===== config.mk =====
export PLATFORM = asap7
export DESIGN_NAME = mul_seq_ctrl
export DESIGN_NICKNAME = d
export VERILOG_FILES = /design/src/rtl/mul_pkg.sv /design/src/rtl/mul_seq_ctrl.sv
export SDC_FILE = /design/constraint.sdc
export NUM_CORES = 1
export LEC_CHECK = 0
export BUFFER_PORTS_ARGS = -buffer_cell BUFx3_ASAP7_75t_R
export CAP_MARGIN = 20
export CORE_AREA = 1 1 8.5 11.7
export CORNER = BC
export CTS_BUF_LIST = BUFx16f_ASAP7_75t_R
export DETAILED_ROUTE_END_ITERATION = 10
export DIE_AREA = 0 0 9.5 12.7
export HOLD_SLACK_MARGIN = 8.0
export PLACE_DENSITY_LB_ADDON = 0.15
export SLEW_MARGIN = 0
export SYNTH_ARGS = -nofsm -noshare
export SYNTH_HDL_FRONTEND = slang
export SYNTH_SLANG_ARGS = --single-unit

===== constraint.sdc =====
# times in ps, capacitances in fF
create_clock -name clk -period 275 [get_ports clk]
set_input_delay 55 -clock clk [delete_from_list [all_inputs] [get_ports clk]]
set_output_delay 55 -clock clk [all_outputs]
set_load 2 [all_outputs]

===== src/rtl/mul_pkg.sv =====
// Shared definitions for the repeated-addition multiplier controller.
// Contents:
//   STATE_W   - width of the controller state encoding
//   CNT_W_DEF - default iteration counter width
//   state_e   - controller state enumeration
package mul_pkg;

  localparam int unsigned STATE_W   = 3;
  localparam int unsigned CNT_W_DEF = 16;

  typedef enum logic [STATE_W-1:0] {
    StIdle  = 3'd0,
    StLoadA = 3'd1,
    StLoadB = 3'd2,
    StCheck = 3'd3,
    StAccum = 3'd4,
    StDone  = 3'd5,
    StErr   = 3'd6
  } state_e;

endpackage


===== src/rtl/mul_seq_ctrl.sv =====
// Sequencing controller for a repeated-addition multiplier datapath (A, B, P
// registers, adder, B decrementer, B zero detector). Loads operands, clears P,
// then loops accumulate/decrement until B reaches zero. Completion and
// iteration-limit errors are held until acknowledged; abort returns to idle.
//
// Ports:
//   clk      - clock, rising edge
//   rst_n    - asynchronous active-low reset
//   start    - begin a multiply (only looked at while idle)
//   abort    - cancel the operation in progress (any non-idle state)
//   done_ack - host acknowledge, releases done/err
//   eqz      - datapath B register is zero
//   ld_a     - load A from operand bus
//   ld_b     - load B from operand bus
//   clr_p    - clear P
//   ld_p     - load P with P + A
//   dec_b    - decrement B
//   busy     - controller not idle
//   done     - product valid in P (held)
//   err      - iteration limit reached (held)
//   iter_cnt - accumulate steps performed in the current/last run
module mul_seq_ctrl
  import mul_pkg::*;
#(
  parameter int unsigned CNT_W    = CNT_W_DEF,
  parameter int unsigned MAX_ITER = 32'h0000_FFFF
) (
  input  logic             clk,
  input  logic             rst_n,
  input  logic             start,
  input  logic             abort,
  input  logic             done_ack,
  input  logic             eqz,
  output logic             ld_a,
  output logic             ld_b,
  output logic             clr_p,
  output logic             ld_p,
  output logic             dec_b,
  output logic             busy,
  output logic             done,
  output logic             err,
  output logic [CNT_W-1:0] iter_cnt
);

  localparam logic [CNT_W-1:0] MaxIter = CNT_W'(MAX_ITER);

  state_e           state_q, state_d;
  logic [CNT_W-1:0] cnt_q, cnt_d;

  always_ff @(posedge clk or negedge rst_n) begin
    if (!rst_n) begin
      state_q <= StIdle;
      cnt_q   <= '0;
    end else begin
      state_q <= state_d;
      cnt_q   <= cnt_d;
    end
  end

  // Next-state and counter update.
  always_comb begin
    state_d = state_q;
    cnt_d   = cnt_q;
    unique case (state_q)
      StIdle: begin
        if (start) state_d = StLoadA;
      end
      StLoadA: state_d = StLoadB;
      StLoadB: begin
        cnt_d   = '0;
        state_d = StCheck;
      end
      StCheck: begin
        // eqz reflects the B load/decrement of the previous cycle.
        if (eqz)                  state_d = StDone;
        else if (cnt_q == MaxIter) state_d = StErr;
        else                      state_d = StAccum;
      end
      StAccum: begin
        // CHECK guarantees cnt_q < MaxIter here; the guard keeps it from wrapping.
        if (cnt_q != MaxIter) cnt_d = cnt_q + CNT_W'(1);
        state_d = StCheck;
      end
      StDone: begin
        if (done_ack) state_d = StIdle;
      end
      StErr: begin
        if (done_ack) state_d = StIdle;
      end
      default: state_d = StIdle;
    endcase

    // Abort beats everything outside idle; the count is frozen where it was.
    if (abort && (state_q != StIdle)) begin
      state_d = StIdle;
      cnt_d   = cnt_q;
    end
  end

  // Moore outputs, decoded from the state register only.
  always_comb begin
    ld_a  = 1'b0;
    ld_b  = 1'b0;
    clr_p = 1'b0;
    ld_p  = 1'b0;
    dec_b = 1'b0;
    done  = 1'b0;
    err   = 1'b0;
    busy  = (state_q != StIdle);
    unique case (state_q)
      StIdle:  ;
      StLoadA: ld_a = 1'b1;
      StLoadB: begin
        ld_b  = 1'b1;
        clr_p = 1'b1;
      end
      StCheck: ;
      StAccum: begin
        ld_p  = 1'b1;
        dec_b = 1'b1;
      end
      StDone:  done = 1'b1;
      StErr:   err  = 1'b1;
      default: ;
    endcase
  end

  assign iter_cnt = cnt_q;

  a_cnt_bound: assert property (@(posedge clk) disable iff (!rst_n) cnt_q <= MaxIter);
  a_done_err_excl: assert property (@(posedge clk) disable iff (!rst_n) !(done && err));
  a_state_legal: assert property (@(posedge clk) disable iff (!rst_n) state_q <= StErr);

endmodule


==> flow_metrics.tcl, run 1 <==
set metrics [dict create \
    setup_ws_ps 54.2 \
    rows 39 \
    synth_warnings 1 \
    fmax_mhz 4530 \
    rsz0062_at_grt "no" \
    leakage_nw 12.6 \
    slew_viol_final 0 \
    worstPathMaxFanout 9 \
    dp.cells 252 \
    critPathCaptureType "flop" \
    grt_max_degree 20 \
    final_hold_viol_count 0 \
    initialDrtViolationCount 23 \
    syn_area_um2 18.2 \
    ant_nets 0 \
    fin_nets 185 \
    p_per_area_mw_per_mm2 17600 \
    drtPass1Iterations 3 \
    portBuffers 29 \
    area_growth_pct 33.4 \
    path_class "reg -> reg" \
    hold_buffers 0 \
    arrival_ps 235 \
    synthTopCellsByArea "DFFASRHQNx1 (40%), INVx1 (5.0%), OA211x2 (4.5%)" \
    antenna_cells 0 \
    clock_latency_ps 29 \
    cts_tree "done" \
    globalplace.congestion 0.555 \
    finalNonFillerCells 256 \
    core_area_um2 78.5 \
    grt.overflow.total 0 \
    status "completed" \
    crit_required_ps 289 \
    grt_pass1_wl_um 632 \
    fin_util_pct 31.0 \
    netlist.top_cell.by_area "DFFASRHQNx1" \
    htreeDepth 1 \
    num_vias 1360 \
    place_ws_ps 55.4 \
    yosys.cell_types.count 30 \
    final.setup_skew_ps 1.68 \
    wl_per_cell_um 1.51 \
    min_period_over_period_pct 80.3 \
    tightest_slew_ps 65.1 \
    grt_usage_pct 4.12 \
    cts.reportedPaths.clkPinSlew_ps 8 \
    synth_area_per_cell_um2 0.136 \
    yosysMostFrequentCell "INVx1" \
    synth-seq-cells 19 \
    fin_area_um2 24.3 \
    cts.sinks 19 \
    cts_made_buffers 3 \
    timing.setup.tns_ps 0 \
    cts_buffer_depth 2 \
    drc 0 \
    die_area_um2 121 \
    cts_resized 0 \
    setup_viol 0 \
    initial_utilization_pct 23.2 \
    synth-main-ff-cell "DFFASRHQNx1" \
    syn_inst 134 \
    routed_wl_um 387 \
    ys_seq_area_share_pct 39.5 \
    slew_headroom_pct 79.6 \
    io_pins 30 \
    cts_setup_buffers 0 \
    drv_cap 0 \
    hp-class "in -> async" \
    cts-root-buf "BUFx16f" \
    vias_per_cell 5.31 \
    synth_top_area_share_pct 39.5 \
    async_flop_share_pct 100 \
    die_h_um 12.7 \
    synth_commonest_cells "INVx1 (21), DFFASRHQNx1 (19), AO21x1 (9)" \
    cp-start-kind "flop" \
    layout_min_cycle_time_ps 221 \
    grt_pass1_vias 1358 \
    drive_gt1_share_pct 36.0 \
    hpwl_um 307 \
    placed_area_um2 23.3 \
    die_x_um 9.50 \
    worst_ir_drop_vdd_v 0.00381 \
]
-- worst paths after layout --
| path | start | to | slack (ps) | cells past startpoint |
|---|---|---|---|---|
| max in group asynchronous | rst_n | iter_cnt[1] | 234 | 1 |
| max reg2reg | iter_cnt[4] | iter_cnt[9] | 54 | 5 |
| max | iter_cnt[4] | iter_cnt[9] | 54 | 5 |
| min in group clk | abort | state_q[2] | 33 | 2 |
| min | rst_n | iter_cnt[12] | 30 | 1 |
| min reg2reg | iter_cnt[15] | iter_cnt[15] | 43 | 1 |
-- power by group --
| group | internal [mW] | switching, mW |
|---|---|---|
| Combinational | 0.0891 | 0.103 |
| Sequential | 0.0804 | 0.0124 |
| Clock | 0.101 | 0.0424 |
-- registers in the layout (all words and copies together) (netlist names) --
signal    cells
iter_cnt     16
state_q       3
-- layout make-up --
cell class | count | area, µm²
fillers | 402 | 54.2
inverters | 21 | 0.919
repair buffers | 31 | 2.71
flip-flops and latches | 19 | 7.20
tie cells | 19 | 0.831
clock buffers | 3 | 0.962
well taps | 78 | 2.27
multi-input cells | 84 | 9.35
clock inverters | 1 | 0.0583
-- per-layer routing --
layer	wire [µm]	GRT usage, %	vias up
M7	0	0	-
M6	0	0	0
M5	12	1.47	0
M4	28	1.34	18
M3	209	9.20	80
M2	136	7.88	740
M1	-	-	522
-- worst max-delay path, cell delays in order (launching register included) --
cell and delay (ps):
DFFASRHQNx1 53, OR5x1 49, OR3x1 30, OAI21x1 29, OR3x1 22, AND3x2 21
-- cell families after synthesis --
group	synth area share, %
flops	39.5
xor+xnor	5.44
compound gates	19.1
simple gates	26.7
other cells	0.240
buf+inv	8.96
-- per-stage QoR --
stage                     power [mW]  hold WS [ps]
after global routing           0.443          30.2
after floorplan                0.247          38.1
after detailed placement       0.288          42.7
final                          0.428          29.7
after global placement         0.288          42.5
after CTS                      0.432          29.4
-- cells in the final DEF (no fill, tap or decap), drive strengths merged, types with 5 or more instances in the layout --
cell / instances
INV: 22
AND2: 6
DFFASRHQN: 19
AND3: 8
OAI21: 6
BUF: 34
TIEHI: 19
OA211: 7
XNOR2: 5
OA21: 5
NOR2: 7
AO21: 9
Note: power is estimated with default switching activity, not from simulation.
==> run 2, diff against run 1 <==
- clock period: 275 -> 200 ps (I/O delays scaled with it)
==> run 2 against run 1 <==
Net effect:
- sequential power is 37% higher
- sequential cell count stayed put
- utilization grew 3.8 points
- final area grew 12%
- cell count up 13%
- highest routed layer unchanged
==> flow_metrics.tcl, run 2 (synthesis results as in run 1) <==
set metrics [dict create \
    layout_min_cycle_time_ps 198 \
    critPathCaptureType "flop" \
    mostFrequentLayoutCell "BUFx3" \
    drtPass1Iterations 3 \
    status "completed" \
    cts_buffer_depth 2 \
    cts.reportedPaths.clkPinSlew_ps 8 \
    leakage_nw 17.0 \
    place_ws_ps -1.85 \
    final.fill_count 406 \
    antenna_cells 0 \
    multi_input_area_um2 9.37 \
    vias_per_cell 5.13 \
    rows 39 \
    p_per_area_mw_per_mm2 23900 \
    fin_util_pct 34.8 \
    core_area_um2 78.5 \
    arrival_ps 213 \
    grt_pass1_vias 1480 \
    worst_ir_drop_vdd_v 0.00606 \
    cts-root-buf "BUFx16f" \
    path_class "reg -> reg" \
    drv_cap 0 \
    die_x_um 9.50 \
    hpwl_um 350 \
    initial_utilization_pct 23.2 \
    tightest_slew_ps 61.2 \
    setup_viol 0 \
    final_cell_mix "BUFx3 (60), INVx1 (21), DFFASRHQNx1 (19), TIEHIx1 (19), AO21x1 (9)" \
    p_total_mw 0.653 \
    io_pins 30 \
    crit_required_ps 215 \
    die_area_um2 121 \
    top_usage_layer "M3" \
    setup_ws_ps 2.06 \
    wl_per_cell_um 1.46 \
    drive_gt1_share_pct 46.7 \
    htreeDepth 1 \
    clock_latency_ps 29 \
    fin_nets 217 \
    r2r_setup_slack_ps 2 \
    grt_pass1_wl_um 684 \
    largest_reg_flops 16 \
    cts_tree "done" \
    cp-start-kind "flop" \
    routed_wl_um 421 \
    final_hold_viol_count 0 \
    final.setup_skew_ps 1.43 \
    use_m3_pct 10.0 \
    die_h_um 12.7 \
    hold_buffers 0 \
    globalplace.congestion 0.578 \
    rsz0062_at_grt "yes" \
    min_period_over_period_pct 99.0 \
    grt_usage_pct 4.48 \
    slew_viol_final 0 \
    num_vias 1476 \
    grt_max_degree 20 \
    area_growth_pct 49.8 \
    cts_made_buffers 3 \
    grtUsagem4_pct 1.31 \
    fmax_mhz 5050 \
    hp-class "in -> async" \
    ant_nets 0 \
    hold_slack_ps 15.0 \
    use_m2_pct 8.30 \
    worstPathMaxFanout 6 \
    slew_headroom_pct 80.9 \
    seqCellArea_um2 7.20 \
    drc 0 \
    portBuffers 29 \
    initialDrtViolationCount 15 \
    cts.sinks 19 \
    grt.overflow.total 0 \
]
## run 2: changes by cell type in the layout (fill, tap and decap cells not counted), sizes merged
cell,before,now
BUF,34,66
## run 2: repair_timing
action / CTS / global route
pin swaps: 0 / 2
resized for setup: 1 / 2
setup endpoints to repair: 7 / 14
setup buffers: 1 / 6
## run 2: per-layer routing
| layer | vias up | wire (µm) |
|---|---|---|
| M5 | 0 | 16 |
| M3 | 59 | 229 |
| M2 | 815 | 152 |
| M4 | 18 | 23 |
| M6 | 0 | 0 |
| M7 | - | 0 |
| M1 | 584 | - |
## run 2: layout make-up
class | instances | area share [%]
Multi-Input combinational cell | 84 | 34.3
Sequential cell | 19 | 26.4
Timing Repair Buffer | 63 | 20.8
Tap cell | 78 | 8.33
Clock buffer | 3 | 3.52
Inverter | 21 | 3.42
Tie cell | 19 | 3.04
Clock inverter | 1 | 0.160
## run 2: where the power goes
group | internal [mW] | switching [mW]
clock | 0.138 | 0.0575
combinational | 0.174 | 0.157
sequential | 0.111 | 0.0163
## run 2: worst paths after layout
kind / startpoint / endpoint / cells after the start
min in group clk: abort / state_q[2] / 2
max in group asynchronous: rst_n / iter_cnt[0] / 1
setup reg to reg: iter_cnt[5] / iter_cnt[2] / 5
hold reg to reg: iter_cnt[15] / iter_cnt[15] / 2
hold / removal: rst_n / iter_cnt[13] / 1
setup / recovery: iter_cnt[5] / iter_cnt[2] / 5
## run 2: per-stage QoR
stage / instances / setup TNS, ps / area, µm²
2_1_floorplan: 152 / -0.918 / 19.0
6_report: 288 / 0 / 27.3
5_1_grt: 288 / -5.29 / 27.3
4_1_cts: 282 / 0 / 26.8
3_5_place_dp: 277 / -4.42 / 25.6
3_3_place_gp: 277 / 0 / 25.6
## run 2: worst max-delay path: stages (launching register included)
cell and delay (ps):
DFFASRHQNx1 43, OR5x2 48, OR4x2 42, NAND3x2 16, XNOR2x1 17, AND2x2 16
==> run 3, diff against run 2 <==
- SETUP_SLACK_MARGIN: not set -> 30.0
==> run 3 against run 2 <==
Net effect:
- register-to-register slack is essentially flat
- sequential share of layout area shrank 0.56 points
- count of clock-buffer cells in the layout is the same
- wire length grew 5.2%
- largest cell class unchanged
- global-route usage grew 0.23 points
- critical endpoint unchanged
- critical path type unchanged
- combinational power grew 8.8%
==> flow_metrics.tcl, run 3 (synthesis results as in run 1) <==
set metrics [dict create \
    status "completed" \
    ant_nets 0 \
    drc 0 \
    cts_buffer_depth 2 \
    slew_viol_final 0 \
    largest_reg_flops 16 \
    hpwl_um 351 \
    drtPass1Iterations 3 \
    swShare_pct 35.2 \
    power.switching_mw 0.241 \
    initial_utilization_pct 23.2 \
    hold_buffers 0 \
    clkPwrFrac_pct 29.0 \
    tightest_slew_ps 61.5 \
    num_vias 1483 \
    grt_pass1_vias 1522 \
    hold_slack_ps 14.1 \
    area_growth_pct 53.1 \
    io_pins 30 \
    path_class "reg -> reg" \
    cp-start-kind "flop" \
    die_area_um2 121 \
    cts-root-buf "BUFx16f" \
    htreeDepth 1 \
    globalplace.congestion 0.573 \
    wl_per_cell_um 1.51 \
    r2r_setup_slack_ps 2 \
    cts_made_buffers 3 \
    final_cell_mix "BUFx3 (65), INVx1 (19), DFFASRHQNx1 (19), TIEHIx1 (19), AO21x1 (9)" \
    drv_cap 0 \
    leakage_nw 17.6 \
    p_total_mw 0.685 \
    cts.sinks 19 \
    grt_pass1_wl_um 722 \
    antenna_cells 0 \
    internal-power_mw 0.443 \
    grt_max_degree 20 \
    crit_required_ps 215 \
    seqPwrFrac_pct 18.4 \
    die_x_um 9.50 \
    portBuffers 29 \
    min_period_over_period_pct 99.0 \
    setup_viol 0 \
    grt_usage_pct 4.71 \
    arrival_ps 213 \
    worstPathMaxFanout 4 \
    slew_headroom_pct 80.8 \
    layout_min_cycle_time_ps 198 \
    core_area_um2 78.5 \
    fmax_mhz 5050 \
    vias_per_cell 5.06 \
    p_per_area_mw_per_mm2 24500 \
    critPathCaptureType "flop" \
    drive_gt1_share_pct 49.3 \
    rsz0062_at_grt "yes" \
    clock_latency_ps 29 \
    fin_util_pct 35.6 \
    routed_wl_um 443 \
    seqCellArea_um2 7.20 \
    comb_power_share_pct 52.6 \
    fin_nets 222 \
    grt.overflow.total 0 \
    worst_ir_drop_vdd_v 0.00541 \
    multi_input_area_um2 9.49 \
    cts_tree "done" \
    initialDrtViolationCount 15 \
    die_h_um 12.7 \
    cts.reportedPaths.clkPinSlew_ps 8 \
    final_hold_viol_count 0 \
    final.fill_count 416 \
    mostFrequentLayoutCell "BUFx3" \
    rows 39 \
    final.setup_skew_ps 1.47 \
    hp-class "in -> async" \
]
==> run 3: changes by cell type in the layout (fill, tap and decap cells not counted) <==
cell    change
NOR2x1      -1
AND2x4      +1
INVx2       +1
INVx3       +1
INVx1       -2
AND2x2      -1
NOR2x2      +1
BUFx3       +5
==> run 3: path summary, 6_finish.rpt <==
path	from	end	cells after the start
worst max-delay path	iter_cnt[6]	iter_cnt[2]	5
worst max register to register	iter_cnt[6]	iter_cnt[2]	5
worst min register to register	iter_cnt[15]	iter_cnt[15]	2
max in group asynchronous	rst_n	iter_cnt[0]	1
min in group clk	abort	state_q[2]	2
worst min-delay path	rst_n	iter_cnt[14]	1
==> run 3: repair_timing <==
item / in CTS / in global routing
setup buffers: 10 / 5
setup endpoints to repair: 26 / 26
resized for setup: 4 / 7
pin swaps: 16 / 9
cloned: 0 / 0
==> run 3: routing by layer <==
layer	share of wire (%)	up-vias	wire length [µm]	track usage (%)
M1	-	595	-	-
M2	35	808	154	9.26
M3	55	60	243	10.3
M4	6.3	20	28	1.34
M5	3.8	0	17	1.85
M6	0	0	0	0
M7	0	-	0	0
==> run 3: cell type report <==
class / instances / share of cell area (%)
flip-flops and latches: 19 / 25.8
well taps: 78 / 8.15
inverters: 21 / 3.45
repair buffers: 68 / 21.9
tie cells: 19 / 2.98
clock inverters: 1 / 0.209
clock buffers: 3 / 3.45
multi-input cells: 84 / 34.0
==> run 3: critical path, cell delays in order (launching register included) <==
cell         delay (ps)
DFFASRHQNx1          45
OR5x2                46
OR4x2                41
NAND3x2              17
XNOR2x1              18
AND2x2               16
==> run 3: through the flow <==
step | cell area [µm²] | worst slack [ps] | TNS [ps] | cells
finish | 27.9 | 2.01 | 0 | 293
global route | 27.9 | -1.21 | -3.32 | 293
CTS | 27.2 | 3.07 | 0 | 288
detailed placement | 25.2 | -1.69 | -2.74 | 274
global placement | 25.2 | 1.21 | 0 | 274
floorplan | 19.0 | -0.378 | -0.759 | 152
==> run 3: power by group through the flow <==
stage	Combinational (mW)	Sequential (mW)	Clock, mW
6_report	0.360	0.126	0.198
5_1_grt	0.377	0.127	0.206
4_1_cts	0.328	0.127	0.200
3_5_place_dp	0.287	0.130	0
3_3_place_gp	0.287	0.130	0
2_1_floorplan	0.211	0.127	0
